<file path="src/rtl/sine_rom_sequencer.sv">
// sine_rom_sequencer
//   Phase-accumulator sequencer for a sine lookup ROM. The ROM has a
//   registered read port with a 1-cycle latency. A programmable tuning word
//   steps the phase, and the top bits of the phase form the ROM address.
//   Samples leave on a valid/ready stream with full backpressure. A run is
//   either continuous (num_samples == 0) or a fixed-length burst.
//
//   Optional build macro: QUARTER_WAVE_EN
//     When defined, the ROM holds only the first quarter wave. The address
//     is mirrored in odd quadrants, and the sample is negated in the second
//     half cycle. The sign bit is registered on issue, so it stays aligned
//     with the ROM read latency.
//
// Ports
//   clk, rst         clock; asynchronous active-high reset
//   start, stop      1-cycle control pulses (start in IDLE, stop in RUN)
//   tuning_word      phase increment, latched on an accepted start
//   num_samples      burst length, latched on start; 0 = continuous
//   rom_en/rom_addr  ROM read request (combinational)
//   rom_data         ROM registered read data
//   sample_*         output stream; a transfer is valid & ready
//   busy             high in RUN or DRAIN
//   done             1-cycle pulse on DRAIN -> IDLE
//   wrap             1-cycle pulse when an issue overflows the phase
module sine_rom_sequencer #(
    parameter int WIDTH       = 32,
    parameter int DEPTH       = 64,
    parameter int PHASE_WIDTH = 16,
    parameter int COUNT_WIDTH = 16
) (
    input  logic                      clk,
    input  logic                      rst,
    input  logic                      start,
    input  logic                      stop,
    input  logic [PHASE_WIDTH-1:0]    tuning_word,
    input  logic [COUNT_WIDTH-1:0]    num_samples,
    output logic                      rom_en,
    output logic [$clog2(DEPTH)-1:0]  rom_addr,
    input  logic [WIDTH-1:0]          rom_data,
    output logic [WIDTH-1:0]          sample_data,
    output logic                      sample_valid,
    input  logic                      sample_ready,
    output logic                      busy,
    output logic                      done,
    output logic                      wrap
);

    localparam int AW = $clog2(DEPTH);
    localparam int PW = PHASE_WIDTH;
    localparam int CW = COUNT_WIDTH;

    typedef enum logic [1:0] {IDLE, RUN, DRAIN} state_t;

    state_t        state, state_nx;
    logic [PW-1:0] phase, tw;
    logic [CW-1:0] count, len, count_nx;
    logic [PW:0]   phase_sum;
    logic          pend;
    logic          issue, xfer, accept;

    // The extra MSB of the sum is the carry-out, which drives wrap.
    assign phase_sum = {1'b0, phase} + {1'b0, tw};
    assign count_nx  = count + CW'(1);
    assign accept    = (state == IDLE) && start;
    assign xfer      = pend && sample_ready;

    // Issue only when the ROM register is free, or when it is emptied in
    // this same cycle. This keeps the ROM data stable during a stall.
    always_comb begin
        state_nx = state;
        issue    = 1'b0;
        done     = 1'b0;
        case (state)
            IDLE: begin
                if (start) state_nx = RUN;
            end
            RUN: begin
                issue = !pend || sample_ready;
                // stop and the final issue in one cycle are a single exit;
                // the issue still happens.
                if (stop || ((len != '0) && issue && (count_nx == len)))
                    state_nx = DRAIN;
            end
            DRAIN: begin
                if (!pend) begin
                    state_nx = IDLE;
                    done     = 1'b1;
                end
            end
            default: state_nx = IDLE;
        endcase
    end

    always_ff @(posedge clk or posedge rst) begin
        if (rst) begin
            state <= IDLE;
            phase <= '0;
            count <= '0;
            pend  <= 1'b0;
            tw    <= '0;
            len   <= '0;
        end else begin
            state <= state_nx;
            if (accept) begin
                tw    <= tuning_word;
                len   <= num_samples;
                phase <= '0;
                count <= '0;
            end
            if (issue) begin
                phase <= phase_sum[PW-1:0];
                count <= count_nx;
            end
            // Issue wins over transfer, so back-to-back keeps pend set.
            if (issue)     pend <= 1'b1;
            else if (xfer) pend <= 1'b0;
        end
    end

    assign rom_en       = issue;
    assign sample_valid = pend;
    assign busy         = (state != IDLE);
    assign wrap         = issue && phase_sum[PW];

`ifdef QUARTER_WAVE_EN
    logic [1:0]    quad;
    logic [AW-1:0] idx;
    logic          sign;

    assign quad = phase[PW-1:PW-2];
    assign idx  = phase[PW-3 -: AW];
    // Odd quadrants read the quarter table backwards.
    assign rom_addr = quad[0] ? (AW'(DEPTH - 1) - idx) : idx;

    // The sign follows the address through the one-cycle ROM latency.
    always_ff @(posedge clk or posedge rst) begin
        if (rst)        sign <= 1'b0;
        else if (issue) sign <= quad[1];
    end

    assign sample_data = sign ? -rom_data : rom_data;
`else
    assign rom_addr    = phase[PW-1 -: AW];
    assign sample_data = rom_data;
`endif

endmodule

</file>
<file path="config.mk">
export PLATFORM = asap7
export DESIGN_NAME = sine_rom_sequencer
export DESIGN_NICKNAME = d
export VERILOG_FILES = /design/src/rtl/sine_rom_sequencer.sv
export SDC_FILE = /design/constraint.sdc
export NUM_CORES = 1
export LEC_CHECK = 0
export BUFFER_PORTS_ARGS = -buffer_cell BUFx2_ASAP7_75t_R
export CAP_MARGIN = 20
export CELL_PAD_IN_SITES_DETAIL_PLACEMENT = 0
export CELL_PAD_IN_SITES_GLOBAL_PLACEMENT = 1
export CORE_ASPECT_RATIO = 0.7
export CORE_MARGIN = 1
export CORE_UTILIZATION = 44
export CORNER = WC
export DETAILED_ROUTE_END_ITERATION = 8
export PLACE_DENSITY_LB_ADDON = 0.12
export REMOVE_ABC_BUFFERS = 1
export SYNTH_ARGS = -nofsm -noshare
export SYNTH_HDL_FRONTEND = slang
export SYNTH_SLANG_ARGS = --single-unit
</file>
<file path="constraint.sdc">
# times in ps, capacitances in fF
create_clock -name clk -period 910 [get_ports clk]
set_clock_uncertainty 5 [all_clocks]
set_input_delay 45.5 -clock clk [delete_from_list [all_inputs] [get_ports clk]]
set_output_delay 45.5 -clock clk [all_outputs]
set_load 2 [all_outputs]
</file>
<file path="asap7_excerpts/config.mk">
# Some lines of asap7/config.mk
# A value set with ?= is a default, which the design's own settings replace.
export DONT_USE_CELLS          = *x1p*_ASAP7* *xp*_ASAP7*
export DONT_USE_CELLS          += SDF* ICG*
export IO_PLACER_H             ?= M4
export IO_PLACER_V             ?= M5
export PLACE_DENSITY ?= 0.60
export MIN_ROUTING_LAYER       ?= M2
export MIN_CLK_ROUTING_LAYER   ?= M4
export MAX_ROUTING_LAYER       ?= M7
</file>
<file path="asap7_excerpts/tech.lef">
# Some lines of asap7/lef/asap7_tech_1x_201209.lef
LAYER M2
  TYPE ROUTING ;
  DIRECTION HORIZONTAL ;
  WIDTH 0.018 ;
  PITCH 0.045 0.036 ;
END M2
LAYER M3
  TYPE ROUTING ;
  DIRECTION VERTICAL ;
  PITCH 0.036 ;
  WIDTH 0.018 ;
END M3
LAYER M4
  TYPE ROUTING ;
  DIRECTION HORIZONTAL ;
  PITCH 0.048 ;
  WIDTH 0.024 ;
END M4
LAYER M5
  TYPE ROUTING ;
  DIRECTION VERTICAL ;
  PITCH 0.048 ;
  WIDTH 0.024 ;
END M5
LAYER M6
  TYPE ROUTING ;
  DIRECTION HORIZONTAL ;
  PITCH 0.064 ;
  WIDTH 0.032 ;
END M6
LAYER M7
  TYPE ROUTING ;
  DIRECTION VERTICAL ;
  PITCH 0.064 ;
  WIDTH 0.032 ;
  TYPE ROUTING ;
  DIRECTION VERTICAL ;
END M7
# Some lines of asap7/lef/asap7sc7p5t_28_R_1x_220121a.lef
SITE asap7sc7p5t
  CLASS CORE ;
  SIZE 0.054 BY 0.270 ;
END asap7sc7p5t
</file>
<file path="asap7_excerpts/setRC.tcl">
# Some lines of asap7/setRC.tcl
# kohm/um and fF/um, for estimates until the routed wires are extracted.
set_layer_rc -layer M2 -resistance 4.62311E-02 -capacitance 1.84542E-01
set_layer_rc -layer M3 -resistance 3.63251E-02 -capacitance 1.53955E-01
set_layer_rc -layer M4 -resistance 2.03083E-02 -capacitance 1.89434E-01
set_layer_rc -layer M5 -resistance 1.93005E-02 -capacitance 1.71593E-01
set_layer_rc -layer M6 -resistance 1.18619E-02 -capacitance 1.76146E-01
set_layer_rc -layer M7 -resistance 1.25311E-02 -capacitance 1.47030E-01
set_wire_rc -signal -resistance 3.23151E-02 -capacitance 1.73323E-01
set_wire_rc -clock -resistance 5.13971E-02 -capacitance 1.44549E-01
</file>
<file path="asap7_excerpts/cells.lib">
/* An excerpt, not the whole library; the values are those that the flow read. Cells: for some kinds
   of gate, the type with the most total area after synthesis (run 1). Some cells of the worst setup
   path after synthesis (run 1) are included. Delay tables are given for some arcs of that path, cut
   to the rows and columns near its slews and loads. Where several tables fit an arc's edges, the
   slowest sets its delay; tables that set no delay on this path are left out. All files have the
   units and conditions of the first. Everything else is left out. */
/* asap7/lib/NLDM/asap7sc7p5t_AO_RVT_SS_nldm_211120.lib.gz */
library (asap7sc7p5t_AO_RVT_SS_nldm_211120) {
  delay_model : table_lookup;
  capacitive_load_unit (1,ff);
  leakage_power_unit : "1pW";
  time_unit : "1ps";
  voltage_unit : "1V";
  nom_temperature : 100;
  nom_voltage : 0.63;
  operating_conditions (PVT_0P63V_100C) {
    process : 1;
    temperature : 100;
    voltage : 0.63;
  }
  lu_table_template (delay_template_7x7_x1) {
    variable_1 : input_net_transition;
    variable_2 : total_output_net_capacitance;
  }
  cell (AO21x1_ASAP7_75t_R) {
    area : 0.08748;
    pin (Y) {
      direction : output;
      function : "(A1 * A2) + (B)";
      max_capacitance : 46.08;
      timing () {
        related_pin : "A2";
        timing_sense : positive_unate;
        timing_type : combinational;
        cell_rise (delay_template_7x7_x1) {
          index_1 ("20, 40");
          index_2 ("0.72, 1.44");
          values ( \
            "29.2245, 34.4322", \
            "34.8006, 40.0565" \
          );
        }
      }
    }
    pin (A1) {
      direction : input;
      capacitance : 0.514506;
      rise_capacitance : 0.514506;
      fall_capacitance : 0.50706;
    }
    pin (A2) {
      direction : input;
      capacitance : 0.528252;
      rise_capacitance : 0.528014;
      fall_capacitance : 0.528252;
    }
    pin (B) {
      direction : input;
      capacitance : 0.529141;
      rise_capacitance : 0.525341;
      fall_capacitance : 0.529141;
    }
  }
}
/* asap7/lib/NLDM/asap7sc7p5t_INVBUF_RVT_SS_nldm_220122.lib.gz */
library (asap7sc7p5t_INVBUF_RVT_SS_nldm_211120) {
  lu_table_template (delay_template_7x7_x1) {
    variable_1 : input_net_transition;
    variable_2 : total_output_net_capacitance;
  }
  cell (BUFx2_ASAP7_75t_R) {
    area : 0.0729;
    leakage_power () {
      value : 1885.9;
    }
    pin (Y) {
      direction : output;
      function : "A";
      max_capacitance : 92.16;
      timing () {
        related_pin : "A";
        timing_sense : positive_unate;
        timing_type : combinational;
        cell_fall (delay_template_7x7_x1) {
          index_1 ("20, 40");
          index_2 ("2.88, 5.76");
          values ( \
            "37.607, 45.5072", \
            "44.6455, 52.5143" \
          );
        }
      }
    }
    pin (A) {
      direction : input;
      capacitance : 0.5065;
      rise_capacitance : 0.5065;
      fall_capacitance : 0.506375;
    }
  }
}
/* asap7/lib/NLDM/asap7sc7p5t_OA_RVT_SS_nldm_211120.lib.gz */
library (asap7sc7p5t_OA_RVT_SS_nldm_211120) {
  cell (OA21x2_ASAP7_75t_R) {
    area : 0.10206;
    leakage_power () {
      value : 2495.68;
    }
    pin (Y) {
      direction : output;
      function : "(A1 * B) + (A2 * B)";
      max_capacitance : 92.16;
    }
    pin (A1) {
      direction : input;
      capacitance : 0.513005;
      rise_capacitance : 0.508331;
      fall_capacitance : 0.513005;
    }
    pin (A2) {
      direction : input;
      capacitance : 0.542924;
      rise_capacitance : 0.542924;
      fall_capacitance : 0.542145;
    }
    pin (B) {
      direction : input;
      capacitance : 0.531608;
      rise_capacitance : 0.531608;
      fall_capacitance : 0.525547;
    }
  }
}
/* asap7/lib/NLDM/asap7sc7p5t_SEQ_RVT_SS_nldm_220123.lib */
library (asap7sc7p5t_SEQ_RVT_SS_nldm_220123) {
  lu_table_template (delay_template_7x7) {
    variable_1 : input_net_transition;
    variable_2 : total_output_net_capacitance;
  }
  cell (DFFASRHQNx1_ASAP7_75t_R) {
    area : 0.37908;
    leakage_power () {
      value : 4004.39;
    }
    pin (QN) {
      direction : output;
      function : "IQN";
      max_capacitance : 46.08;
      timing () {
        related_pin : "CLK";
        timing_sense : non_unate;
        timing_type : rising_edge;
        cell_fall (delay_template_7x7) {
          index_1 ("5, 10");
          index_2 ("1.44, 2.88, 5.76");
          values ( \
            "89.6984, 103.894, 124.444", \
            "91.5516, 105.75, 126.286" \
          );
        }
      }
    }
    pin (CLK) {
      direction : input;
      capacitance : 0.433982;
      rise_capacitance : 0.433982;
      fall_capacitance : 0.433396;
    }
    pin (D) {
      direction : input;
      capacitance : 0.527811;
      rise_capacitance : 0.527811;
      fall_capacitance : 0.521693;
    }
    pin (RESETN) {
      direction : input;
      capacitance : 0.704025;
      rise_capacitance : 0.704025;
      fall_capacitance : 0.701066;
    }
    pin (SETN) {
      direction : input;
      capacitance : 1.02641;
      rise_capacitance : 1.02641;
      fall_capacitance : 1.0259;
    }
    ff (IQN,IQNN) {
      clear : "!SETN";
      clocked_on : "CLK";
      next_state : "!D";
      preset : "!RESETN";
    }
  }
}
/* asap7/lib/NLDM/asap7sc7p5t_SIMPLE_RVT_SS_nldm_211120.lib.gz */
library (asap7sc7p5t_SIMPLE_RVT_SS_nldm_211120) {
  lu_table_template (delay_template_7x7_x1) {
    variable_1 : input_net_transition;
    variable_2 : total_output_net_capacitance;
  }
  cell (AND5x1_ASAP7_75t_R) {
    area : 0.11664;
    pin (Y) {
      direction : output;
      function : "(A * B * C * D * E)";
      max_capacitance : 368.64;
      timing () {
        related_pin : "E";
        timing_sense : positive_unate;
        timing_type : combinational;
        cell_rise (delay_template_7x7_x1) {
          index_1 ("10, 20");
          index_2 ("5.76, 11.52");
          values ( \
            "92.8957, 130.662", \
            "94.8604, 132.645" \
          );
        }
      }
    }
    pin (A) {
      direction : input;
      capacitance : 0.481024;
      rise_capacitance : 0.479277;
      fall_capacitance : 0.481024;
    }
    pin (B) {
      direction : input;
      capacitance : 0.433086;
      rise_capacitance : 0.433086;
      fall_capacitance : 0.423627;
    }
    pin (C) {
      direction : input;
      capacitance : 0.431762;
      rise_capacitance : 0.431762;
      fall_capacitance : 0.420615;
    }
    pin (D) {
      direction : input;
      capacitance : 0.431474;
      rise_capacitance : 0.431474;
      fall_capacitance : 0.420947;
    }
    pin (E) {
      direction : input;
      capacitance : 0.469494;
      rise_capacitance : 0.469494;
      fall_capacitance : 0.456673;
    }
  }
  cell (OR5x2_ASAP7_75t_R) {
    area : 0.13122;
    pin (Y) {
      direction : output;
      function : "(A) + (B) + (C) + (D) + (E)";
      max_capacitance : 92.16;
      timing () {
        related_pin : "D";
        timing_sense : positive_unate;
        timing_type : combinational;
        cell_fall (delay_template_7x7_x1) {
          index_1 ("10, 20, 40");
          index_2 ("1.44, 2.88");
          values ( \
            "86.6821, 94.8134", \
            "88.6876, 96.8144", \
            "91.9698, 100.117" \
          );
        }
      }
    }
    pin (A) {
      direction : input;
      capacitance : 0.482378;
      rise_capacitance : 0.482378;
      fall_capacitance : 0.475361;
    }
    pin (B) {
      direction : input;
      capacitance : 0.432073;
      rise_capacitance : 0.428502;
      fall_capacitance : 0.432073;
    }
    pin (C) {
      direction : input;
      capacitance : 0.430421;
      rise_capacitance : 0.424835;
      fall_capacitance : 0.430421;
    }
    pin (D) {
      direction : input;
      capacitance : 0.432765;
      rise_capacitance : 0.425255;
      fall_capacitance : 0.432765;
    }
    pin (E) {
      direction : input;
      capacitance : 0.470521;
      rise_capacitance : 0.460639;
      fall_capacitance : 0.470521;
    }
  }
  cell (XNOR2x2_ASAP7_75t_R) {
    area : 0.16038;
    pin (Y) {
      direction : output;
      function : "(A * B) + (!A * !B)";
      max_capacitance : 92.16;
      timing () {
        related_pin : "A";
        timing_sense : negative_unate;
        timing_type : combinational;
        when : "!B";
        cell_rise (delay_template_7x7_x1) {
          index_1 ("10, 20, 40");
          index_2 ("1.44, 2.88");
          values ( \
            "44.8623, 50.1019", \
            "47.3637, 52.6125", \
            "51.9142, 57.16" \
          );
        }
      }
    }
    pin (A) {
      direction : input;
      capacitance : 0.902191;
      rise_capacitance : 0.901377;
      fall_capacitance : 0.902191;
    }
    pin (B) {
      direction : input;
      capacitance : 0.858791;
      rise_capacitance : 0.858791;
      fall_capacitance : 0.773648;
    }
  }
}
</file>
# Word-level counts from Yosys, hierarchy flattened
# Cells that the tools add are included.
[totals]
ff_bits = 67
latchBits = 0
mem_bits_rw = 0
rom_bits = 0
input_bits = 69
output_inout_bits = 43
word_cells = 40
memories = 0
[classes]
n_addsub = 2
n_mul = 0
div_mod_pow = 0
n_lt_le_gt_ge = 0
n_eq_ne = 6
n_shift = 0
mux = 12
bitwise = 0
n_reduce_logical = 14
[ops]
columns = ["cell", "count"]
rows = [
  ["$mux 16", 3],
  ["$add 16x16->17", 1],
  ["$add 16x1->16 const B", 1],
  ["$eq 16x16->1", 1],
  ["$reduce_bool 16->1", 1],
  ["$mux 2", 3],
  ["$ne 2x2->1 const B", 3],
  ["$pmux 2 s3", 1],
  ["$reduce_bool 2->1", 3],
  ["$logic_and 1x1->1", 5],
  ["$mux 1", 5],
  ["$reduce_and 3->1", 1],
  ["$eq 2x1->1 const B", 1],
  ["$eq 2x2->1 const B", 1],
  ["$logic_not 2->1", 1],
  ["$logic_or 1x1->1", 2],
  ["$logic_not 1->1", 1],
]

# Longest topological paths before layout
# Gate-level depths: netlist (run 1).
[depth]
depth_word = 7
depth_mapped = 11
depth_no_buf = 10

# Worst setup path after synthesis (run 1)
# Ideal clock, no wire load.
[synth_timing]
path_type = "reg-to-reg"
start = "register count[1]"
end = "register state[1]"
setup_time_ps = 33.9
t_arrival_ps = 627.0
path_slack_ps = 244.2
path_stages_with_launch = 11
n_path_buf = 2
period_less_slack_ps = 665.8
cell_sequence = "DFFASRHQNx1 OR5x1 BUFx6f OR5x2 BUFx2 OR2x2 XNOR2x2 AND5x1 AND5x1 AO21x1 AO21x2"
[synth_via]
elab_chain_len = 6
[synth_rtl]
columns = ["element", "line", "text"]
rows = [
  ["start, declared", "56", "logic [CW-1:0] count, len, count_nx;"],
  ["start signal, assigned", "112", "count <= count_nx;"],
  ["$add 16x1->16", "63", "assign count_nx = count + CW'(1);"],
  ["$eq 16x16->1", "81", "if (stop || ((len != '0) && issue && (count_nx == len)))"],
  ["$logic_and 1x1->1", "81", ""],
  ["$logic_or 1x1->1", "81", ""],
  ["$ne 2x2->1 (no line)", "n/a", ""],
  ["$reduce_and 3->1 (no line)", "n/a", ""],
  ["end signal, assigned", "103", "state <= state_nx;"],
  ["end, declared", "54", "state_t state, state_nx;"],
]
# Every way passes these cells.
# A chain may end at the register's enable or synchronous reset.

# Final worst setup path (run 1)
[layout_timing]
start = "register tw[0]"
end = "output wrap"
[layout_via]
elab_chain_len = 2
[layout_rtl]
columns = ["element", "line", "text"]
rows = [
  ["start, declared", "55", "logic [PW-1:0] phase, tw;"],
  ["start signal, assigned", "105", "tw <= tuning_word;"],
  ["$add 16x16->17", "62", "assign phase_sum = {1'b0, phase} + {1'b0, tw};"],
  ["$logic_and 1x1->1", "123", "assign wrap = issue && phase_sum[PW];"],
  ["end, declared", "45", "output logic wrap"],
]
# Every way passes these cells.

# Cells and area after synthesis (run 1), for the excerpt's cell types
[synth_cell_usage]
columns = ["cell", "count", "total_area_um2"]
rows = [
  ["DFFASRHQNx1", 67, 25.398],
  ["OA21x2", 55, 5.613],
  ["BUFx2", 66, 4.811],
  ["XNOR2x2", 25, 4.010],
  ["AO21x1", 36, 3.149],
  ["AND5x1", 5, 0.583],
  ["OR5x2", 1, 0.131],
  ["types not in the excerpt (33)", 241, 24.334],
  ["total", 496, 68.030],
]

# Cell delays on the worst setup path before layout (run 1)
# Ideal clock, no wire load.
[synth_path_start]
path_type = "reg-to-reg"
launch_clk_at_ps = 0.0
[synth_arcs]
columns = ["cell", "arc", "edge_in_out", "input_slew_ps", "fanout", "load_cap_fF", "arc_delay_ps", "out_arrival_ps"]
rows = [
  ["DFFASRHQNx1", "CLK->QN", "rise->fall", 0.0, 6, 4.27, 112.0, 112.0],
  ["OR5x1", "B->Y", "fall->fall", 73.1, 1, 1.12, 80.3, 192.2],
  ["BUFx6f", "A->Y", "fall->fall", 31.2, 8, 5.31, 35.5, 227.8],
  ["OR5x2", "D->Y", "fall->fall", 16.6, 1, 0.51, 82.7, 310.5],
  ["BUFx2", "A->Y", "fall->fall", 27.0, 7, 4.31, 44.0, 354.5],
  ["OR2x2", "B->Y", "fall->fall", 28.7, 3, 1.93, 43.3, 397.8],
  ["XNOR2x2", "A->Y", "fall->rise", 21.6, 1, 0.47, 44.2, 442.0],
  ["AND5x1", "E->Y", "rise->rise", 13.2, 1, 0.43, 58.6, 500.5],
  ["AND5x1", "C->Y", "rise->rise", 21.5, 1, 0.53, 58.8, 559.4],
  ["AO21x1", "A2->Y", "rise->rise", 22.8, 2, 1.40, 35.0, 594.4],
  ["AO21x2", "A2->Y", "rise->rise", 26.7, 1, 0.53, 32.6, 627.0],
]
[synth_path_end]
t_arrival_ps = 627.0
required_time_ps = 871.1
path_slack_ps = 244.2

==> results of run 1 <==
logic make-up after synthesis:
kind of cell | count (synthesis) | share of synthesized area, %
AO/OA/AOI/OAI | 146 | 23.4
XOR/XNOR | 41 | 9.69
flip-flops | 67 | 37.3
adder cells (fa/ha/maj) | 12 | 2.42
buffers and inverters | 100 | 9.56
other | 1 | 0.0643
AND/OR/NAND/NOR | 129 | 17.6
synth_stat cells (11+ instances only):
cell | n | share of area (%)
OAI21x1_ASAP7_75t_R | 26 | 4.5
INVx1_ASAP7_75t_R | 32 | 2.1
OA21x2_ASAP7_75t_R | 55 | 8.3
NAND2x1_ASAP7_75t_R | 52 | 6.7
DFFASRHQNx1_ASAP7_75t_R | 67 | 37
BUFx2_ASAP7_75t_R | 66 | 7.1
OR2x2_ASAP7_75t_R | 16 | 2.1
XOR2x2_ASAP7_75t_R | 15 | 3.5
AO21x1_ASAP7_75t_R | 36 | 4.6
AND2x2_ASAP7_75t_R | 16 | 2.1
XNOR2x2_ASAP7_75t_R | 25 | 5.9
MAJx2_ASAP7_75t_R | 11 | 2.1
how the worst max path moves through the flow:
stage | start | endpoint | slack [ps] | cells past startpoint
5_1_grt | tw[1] | wrap | 147 | 11
6_report | tw[0] | wrap | 175 | 11
2_1_floorplan | state[0] | phase[15] | 150 | 7
3_5_place_dp | count[1] | state[1] | 230 | 8
3_3_place_gp | count[0] | state[1] | 240 | 8
4_1_cts | tw[0] | wrap | 173 | 11
sequential cells by signal, indices dropped and copies added, names as in the netlist:
signal and cells:
sample_valid 1, len 16, phase 16, state 2, tw 16, count 16
cell type report:
| cell class | instances | area [um2] |
|---|---|---|
| fillers | 839 | 73.6 |
| multi-input cells | 328 | 36.1 |
| flip-flops and latches | 67 | 25.4 |
| clock inverters | 6 | 0.481 |
| tie cells | 67 | 2.93 |
| inverters | 32 | 1.44 |
| well taps | 76 | 2.22 |
| clock buffers | 10 | 1.09 |
| repair buffers | 117 | 8.54 |
what timing repair did:
item | in CTS | in global routing
hold buffers | 59 | 8
hold endpoints to repair | 70 | 8
endpoints found under the setup margin | 0 | 0
worst register-to-register path, stage delays in order (launching register included):
cell and delay (ps):
DFFASRHQNx1_ASAP7_75t_R 127, OR5x1_ASAP7_75t_R 118, OR5x2_ASAP7_75t_R 117, OR2x2_ASAP7_75t_R 52, XNOR2x2_ASAP7_75t_R 46, AND5x1_ASAP7_75t_R 61
AND5x1_ASAP7_75t_R 61, AO21x1_ASAP7_75t_R 38, AO21x2_ASAP7_75t_R 35
per-stage QoR:
stage          util, %  cells  hold WS [ps]  worst slack (ps)  total power, mW
6_report          51.5    703          5.69               175            0.521
5_1_grt           51.5    703          3.77               147            0.546
4_1_cts           51.1    695         0.129               173            0.524
3_5_place_dp      47.3    620          80.9               230            0.474
3_3_place_gp      47.3    620          80.7               240            0.471
2_1_floorplan        -    494          55.3               150            0.433
where the power goes:
group	internal (mW)	switching [mW]	leakage, nW
registers	0.111	0.0508	159
clock network	0.0192	0.0264	25.6
logic	0.179	0.133	547
per-layer routing:
layer	up-vias	part of all wire [%]	global-route usage (%)
M7	-	0	0
M6	2	2.8	2.16
M5	36	4.4	2.39
M4	89	8.7	3.80
M3	207	42	14.4
M2	2676	42	20.0
M1	1832	-	-
layout by cell type, fill, tap and decap left out, types with 11 or more instances in the layout:
| master | n |
|---|---|
| TIEHIx1_ASAP7_75t_R | 67 |
| XOR2x2_ASAP7_75t_R | 15 |
| INVx1_ASAP7_75t_R | 30 |
| DFFASRHQNx1_ASAP7_75t_R | 67 |
| OAI21x1_ASAP7_75t_R | 26 |
| AO21x1_ASAP7_75t_R | 36 |
| NAND2x1_ASAP7_75t_R | 52 |
| OR2x2_ASAP7_75t_R | 16 |
| MAJx2_ASAP7_75t_R | 11 |
| AND2x2_ASAP7_75t_R | 16 |
| BUFx2_ASAP7_75t_R | 116 |
| XNOR2x2_ASAP7_75t_R | 25 |
| OA21x2_ASAP7_75t_R | 55 |
==> flow_metrics.tcl, run 1 <==
set metrics [dict create \
    tritoncts_clock_tree "done" \
    synthesis_warning_total 1 \
    number_of_h_tree_branching_levels 3 \
    firstDrtPassIters 4 \
    dp_hpwl_um 993 \
    cts_resized 0 \
    pwr_density_cell_nw_per_um2 6660 \
    timing.critical_path.mode_cell "NAND2x1_ASAP7_75t_R" \
    first_global_vias 4411 \
    timing.setup.tns_ps 0 \
    io_buffers 47 \
    period_needed_ps 735 \
    synthesis.area_per_instance_um2 0.137 \
    buffer_and_inverter_count_on_the_worst_path 1 \
    setup_failing_eps_final 0 \
    worst-path-max-fanout 5 \
    min-delay-start "stop" \
    antenna_cells 0 \
    drt-total-wl_um 1410 \
    timing.slew.headroom_pct 33.3 \
    avgRoutedWirePerCell_um 2.00 \
    vdd.ir_drop.worst_mv 2.21 \
    die_height_um 12.4 \
    detailed_routing_wirelength_on_m2_um 589 \
    r2r-end "state[1]" \
    maxCapViolations 0 \
    antenna_violating_nets_left 0 \
    max_slew_vio_count 0 \
    routed_via_count_divided_by_cell_count 6.89 \
    worstHoldEndpoint "state[0]" \
    cts_made_buffers 9 \
    worstSetupPathType "flip-flop to output pin" \
    timing_hold_violations_final 0 \
    grt_start_max_net_pins 39 \
    dr.first_iter.drc_count 65 \
    timing.critical_path.to_type "output pin" \
    synth.yosys.seq_area_share_pct 37.3 \
    hold_depth 4 \
    worst-slew-pin-transition_ps 213 \
    worstSetupStartpointType "flip-flop" \
    final_min_period_over_clock_period_pct 80.7 \
    ys_types 40 \
    floorplan.core_area_um2 152 \
    clkSlewWorstSetupHoldPaths_ps 36 \
    clock.fmax_mhz 1360 \
    post_route_cells_drive_above_1_share_pct 45.8 \
    p_leak_nw 731 \
    synth-async-reset-ratio_pct 100 \
    dr_wl_m4_um 122 \
    cell_chain_of_the_critical_path "NOR2x1 -> FAx1 -> MAJx2 -> OA221x2 -> AO211x2 -> NAND2x1 -> AO221x1 -> NAND2x1 -> OR4x1 -> NAND3x1 -> BUFx2" \
    timing.critical_path.slowest_cell_delay_ps 125 \
    unrepaired_setup_endpoints_after_global_routing "false" \
    cell_family_contributing_the_most_delay_on_the_critical_path "simple AND/OR/NAND/NOR gates" \
    r2r_cells 8 \
    regToRegSetupSlack_ps 222 \
    global_router_s_overall_resource_usage_pct 8.44 \
    floorplan.die.width_um 16.9 \
    drt_drc_violations_left 0 \
    m3_wirelength_um 591 \
    finalWeightedCongestion 0.531 \
    vias 4842 \
    ctsRootBufferMaster "BUFx4_ASAP7_75t_R" \
    critical_path_arrival_ps 684 \
    critical_path.slowest_cell "DFFASRHQNx1_ASAP7_75t_R" \
    combined_area_of_all_synthesized_cells_um2 68.0 \
    dieArea_um2 209 \
    numClockSinks 67 \
    postSynth.topFlopCell "DFFASRHQNx1_ASAP7_75t_R" \
    synth_seq_cells 67 \
    status "completed" \
    initial_core_util_pct 44.8 \
    holdCritPathClass "input pin to flip-flop" \
    critical_path.reg2reg.startpoint "count[1]" \
    postCtsSetupRepairBufs 0 \
    placementRows 38 \
    grt_pass1_wl_um 2210 \
    num_ports 112 \
    clock_latency_of_the_later_clocked_register_in_the_worst_skew_pair_ps 93 \
    postSynthCellCount 496 \
    overflow 0 \
    finish.net_count 692 \
    flow.area_growth_from_synthesis_pct 14.9 \
    stdcell_area_um2 78.2 \
    longest_clk_path_bufs 2 \
    placed_area_um2 71.7 \
    worst-endpoint-required_ps 860 \
]
No activity file was read; power rests on OpenSTA's default activity.
==> run 2: changes to the inputs <==
Clock period 910 ps to 690 ps, I/O delays scaled along.
==> flow_metrics.tcl, run 2 (synthesized netlist as in run 1, its figures left out) <==
set metrics [dict create \
    clock_latency_of_the_later_clocked_register_in_the_worst_skew_pair_ps 93 \
    p_leak_nw 757 \
    die_height_um 12.4 \
    worst-path-max-fanout 3 \
    timing.critical_path.to_type "output pin" \
    timing_hold_violations_final 0 \
    grt_pass1_wl_um 2280 \
    max_slew_vio_count 0 \
    finalWeightedCongestion 0.530 \
    fin_util_pct 52.4 \
    layout.cells.most_common_list "BUFx2_ASAP7_75t_R (130), DFFASRHQNx1_ASAP7_75t_R (67), TIEHIx1_ASAP7_75t_R (67)" \
    drt-total-wl_um 1440 \
    first_global_vias 4588 \
    placed_area_um2 72.2 \
    dr.first_iter.drc_count 101 \
    global_router_s_overall_resource_usage_pct 8.67 \
    dieArea_um2 209 \
    clock.fmax_mhz 1480 \
    total_power_uw 709 \
    unrepaired_setup_endpoints_after_global_routing "true" \
    vdd.ir_drop.worst_mv 3.49 \
    final_min_period_over_clock_period_pct 98.2 \
    critical_path.reg2reg.startpoint "count[4]" \
    regToRegSetupSlack_ps 46 \
    maxCapViolations 0 \
    longest_clk_path_bufs 2 \
    share_comb_of_total_power_pct 60.5 \
    power_frac_seq_pct 29.7 \
    floorplan.core_area_um2 152 \
    worst-endpoint-required_ps 651 \
    clkSlewWorstSetupHoldPaths_ps 32 \
    avgRoutedWirePerCell_um 2.01 \
    dp_hpwl_um 984 \
    finish.net_count 706 \
    cts_made_buffers 9 \
    routed_via_count_divided_by_cell_count 6.97 \
    hold_depth 4 \
    firstDrtPassIters 3 \
    timing.setup.tns_ps 0 \
    total_switching_power_uw 279 \
    finalNonFillerCells 716 \
    flow.area_growth_from_synthesis_pct 17.0 \
    proportion_of_power_drawn_by_the_clock_network_pct 9.8 \
    holdCritPathClass "input pin to flip-flop" \
    vias 4987 \
    timing.slew.headroom_pct 21.8 \
    r2r-end "state[1]" \
    total_placed_cells_including_tap_cells 626 \
    stdcell_area_um2 79.6 \
    status "completed" \
    power_switching_share_pct 39.3 \
    hold_ws_ps 6.02 \
    setup_failing_eps_final 0 \
    numClockSinks 67 \
    overflow 0 \
    min-delay-start "sample_ready" \
    cell_chain_of_the_critical_path "NOR2x1 -> FAx1 -> MAJx2 -> OA221x2 -> AO211x2 -> NAND2x2 -> AO221x1 -> NAND2x1 -> OR4x1 -> NAND3x1 -> BUFx3" \
    worstHoldEndpoint "sample_valid" \
    r2r_cells 8 \
    io_buffers 47 \
    antenna_violating_nets_left 0 \
    placementRows 38 \
    worst-slew-pin-transition_ps 250 \
    timing.critical_path.slowest_cell_delay_ps 102 \
    num_ports 112 \
    antenna_cells 0 \
    worstSetupStartpointType "flip-flop" \
    drt_drc_violations_left 0 \
    cell_internal_pwr_uw 429 \
    number_of_h_tree_branching_levels 3 \
    ctsRootBufferMaster "BUFx4_ASAP7_75t_R" \
    critical_path_arrival_ps 638 \
    layout_commonest_cell "BUFx2_ASAP7_75t_R" \
    post_route_cells_drive_above_1_share_pct 47.0 \
    worstSetupPathType "flip-flop to output pin" \
    worst_slack_ps 12.5 \
    floorplan.die.width_um 16.9 \
    critical_path.slowest_cell "DFFASRHQNx1_ASAP7_75t_R" \
    period_needed_ps 677 \
    grt_start_max_net_pins 66 \
    pwr_density_cell_nw_per_um2 8900 \
    place_worst_setup_slack_ps 50.9 \
    initial_core_util_pct 44.8 \
    tritoncts_clock_tree "done" \
]
==> run 2: changes by cell type in the layout (fill, tap and decap cells not counted) <==
cell	before	now
BUFx10_ASAP7_75t_R	0	3
BUFx2_ASAP7_75t_R	116	130
BUFx3_ASAP7_75t_R	1	2
BUFx5_ASAP7_75t_R	0	1
INVx3_ASAP7_75t_R	4	1
INVx4_ASAP7_75t_R	3	0
NAND2x1_ASAP7_75t_R	52	51
NAND2x2_ASAP7_75t_R	0	1
==> run 2: final cells by class <==
| type | count | area (um2) |
|---|---|---|
| Clock buffer | 15 | 1.85 |
| Tap cell | 76 | 2.22 |
| Multi-Input combinational cell | 328 | 36.1 |
| Tie cell | 67 | 2.93 |
| Inverter | 32 | 1.44 |
| Timing Repair Buffer | 131 | 9.62 |
| Sequential cell | 67 | 25.4 |
| Fill cell | 847 | 72.2 |
==> run 2: what timing repair did <==
item,4_1_cts,5_1_grt
pin swaps,1,11
resized for setup,0,2
gates cloned,0,0
hold endpoints to repair,84,0
hold buffers,68,0
setup buffers,5,2
setup endpoints to repair,1,1
==> run 2: power groups by stage <==
stage                     registers [mW]  clock network (mW)  logic [mW]
final                              0.210              0.0697       0.429
after detailed placement           0.214                   0       0.413
after global routing               0.215              0.0749       0.451
after floorplan                    0.206                   0       0.366
after CTS                          0.210              0.0717       0.425
after global placement             0.214                   0       0.409
==> run 2: worst max path at each step <==
stage	cells past startpoint	end	start
floorplan	7	phase[15]	state[0]
global placement	8	state[1]	count[4]
detailed placement	8	state[1]	count[4]
CTS	11	wrap	tw[0]
global route	11	wrap	tw[0]
finish	11	wrap	tw[0]
==> run 2: critical path, delay by kind of cell, from the launching register on <==
kind	cells	cell delay (ps)
fa+ha+maj	2	98
buf+inv	1	32
flops	1	102
simple gates	5	164
compound gates	3	147
==> run 2: layer usage <==
layer | up-vias | GRT usage (%) | routed length (um)
M1 | 1859 | - | -
M2 | 2787 | 20.2 | 602
M3 | 218 | 15.3 | 613
M4 | 85 | 3.91 | 126
M5 | 36 | 2.15 | 57
M6 | 2 | 2.16 | 40
M7 | - | 0 | 0
==> run 3: changes to the inputs <==
Clock period 690 ps to 650 ps, I/O delays scaled along.
==> flow_metrics.tcl, run 3 (synthesized netlist as in run 1, its figures left out) <==
set metrics [dict create \
    clock.fmax_mhz 1500 \
    final_min_period_over_clock_period_pct 103 \
    dp_hpwl_um 994 \
    grt_use_m4_pct 3.74 \
    p_leak_nw 752 \
    numClockSinks 67 \
    worst-endpoint-required_ps 613 \
    drt_drc_violations_left 0 \
    period_needed_ps 667 \
    worst-path-max-fanout 3 \
    clkSlewWorstSetupHoldPaths_ps 31 \
    pwr_density_cell_nw_per_um2 9300 \
    firstDrtPassIters 3 \
    unrepaired_setup_endpoints_after_global_routing "true" \
    worstSetupStartpointType "flip-flop" \
    io_buffers 47 \
    max_slew_vio_count 0 \
    grt.busiest_layer "M2" \
    global_router_s_overall_resource_usage_pct 8.50 \
    nFillCells 850 \
    placementRows 38 \
    floorplan.die.width_um 16.9 \
    first_global_vias 4631 \
    post_route_cells_drive_above_1_share_pct 47.2 \
    floorplan.core_area_um2 152 \
    timing_hold_violations_final 0 \
    die_height_um 12.4 \
    cts_made_buffers 9 \
    critical_path_arrival_ps 629 \
    finish.net_count 711 \
    tritoncts_clock_tree "done" \
    layout.cells.most_common_list "BUFx2_ASAP7_75t_R (135), DFFASRHQNx1_ASAP7_75t_R (67), TIEHIx1_ASAP7_75t_R (67)" \
    groute.layer.m2.usage_pct 19.7 \
    vias 4916 \
    dr.first_iter.drc_count 105 \
    worst_slack_ps -16.9 \
    setup_failing_eps_final 1 \
    worstSetupPathType "flip-flop to output pin" \
    number_of_h_tree_branching_levels 3 \
    worst-slew-pin-transition_ps 226 \
    vdd.ir_drop.worst_mv 3.38 \
    grt_start_max_net_pins 66 \
    drt-total-wl_um 1400 \
    antenna_violating_nets_left 0 \
    failed_checks "setup timing" \
    overflow 0 \
    flow.area_growth_from_synthesis_pct 16.8 \
    ctsRootBufferMaster "BUFx4_ASAP7_75t_R" \
    routed_via_count_divided_by_cell_count 6.85 \
    fin_util_pct 52.3 \
    holdCritPathClass "input pin to flip-flop" \
    layout_commonest_cell "BUFx2_ASAP7_75t_R" \
    avgRoutedWirePerCell_um 1.95 \
    antenna_cells 0 \
    maxCapViolations 0 \
    longest_clk_path_bufs 2 \
    status "finished with violations" \
    initial_core_util_pct 44.8 \
    timing.critical_path.to_type "output pin" \
    timing.slew.headroom_pct 29.5 \
    grt_pass1_wl_um 2250 \
    hold_ws_ps 6.71 \
    m3_usage_pct 14.9 \
    dieArea_um2 209 \
    finalWeightedCongestion 0.543 \
    num_ports 112 \
    clock_latency_of_the_later_clocked_register_in_the_worst_skew_pair_ps 91 \
]
run 3: cell types whose count changed in the layout (fill, tap and decap cells not counted):
cell / before / now
BUFx10_ASAP7_75t_R: 3 / 0
BUFx2_ASAP7_75t_R: 130 / 135
BUFx3_ASAP7_75t_R: 2 / 1
BUFx8_ASAP7_75t_R: 1 / 2
run 3: layout make-up:
class | instances | area (um2) | share of cell area [%]
Tap cell | 76 | 2.22 | 2.79
Timing Repair Buffer | 136 | 9.97 | 12.6
Inverter | 32 | 1.44 | 1.82
Multi-Input combinational cell | 328 | 36.1 | 45.5
Sequential cell | 67 | 25.4 | 32.0
Tie cell | 67 | 2.93 | 3.69
Clock buffer | 12 | 1.34 | 1.69
run 3: where the power goes:
group | internal [mW] | total, mW | switching, mW
sequential | 0.156 | 0.221 | 0.0648
clock | 0.0287 | 0.0591 | 0.0304
combinational | 0.261 | 0.459 | 0.197
run 3: metal layers:
layer | share of wire, % | routed length (um)
M7 | 0 | 0
M6 | 2.9 | 40
M5 | 4.5 | 63
M4 | 8.6 | 120
M3 | 42 | 589
M2 | 42 | 588
run 3: worst paths after layout:
check | from | end | slack (ps) | cells after the start
hold reg to reg | count[15] | count[15] | 92 | 1
min in group asynchronous | rst | count[12] | 16 | 3
setup / recovery | phase[0] | wrap | -17 | 11
hold / removal | sample_ready | sample_valid | 7 | 4
max in group asynchronous | rst | phase[9] | 444 | 4
setup reg to reg | count[4] | state[1] | 41 | 8
run 3: what timing repair did:
action,CTS,global route
resized for setup,1,1
pin swaps,11,5
endpoints found under the setup margin,1,1
setup buffers,6,1
hold buffers,68,0
endpoints found under the hold margin,81,0
run 3: per-stage QoR:
step	std cells	instance area (um2)	setup WS (ps)	power [mW]	setup TNS, ps
floorplan	494	65.8	-110	0.606	-1460
global placement	631	72.6	53.0	0.665	0
detailed placement	631	72.6	47.4	0.668	0
CTS	717	79.3	-27.3	0.740	-27.3
global route	718	79.4	-39.4	0.774	-39.4
finish	718	79.4	-16.9	0.739	-16.9
run 3: critical path, cell delays in order, from the launching register on:
cell and delay, ps:
DFFASRHQNx1_ASAP7_75t_R 101, NOR2x1_ASAP7_75t_R 31, FAx1_ASAP7_75t_R 39, MAJx2_ASAP7_75t_R 53
OA221x2_ASAP7_75t_R 54, AO211x2_ASAP7_75t_R 43, NAND2x2_ASAP7_75t_R 22, AO221x1_ASAP7_75t_R 51
NAND2x1_ASAP7_75t_R 22, OR4x1_ASAP7_75t_R 64, NAND3x1_ASAP7_75t_R 25, BUFx3_ASAP7_75t_R 32
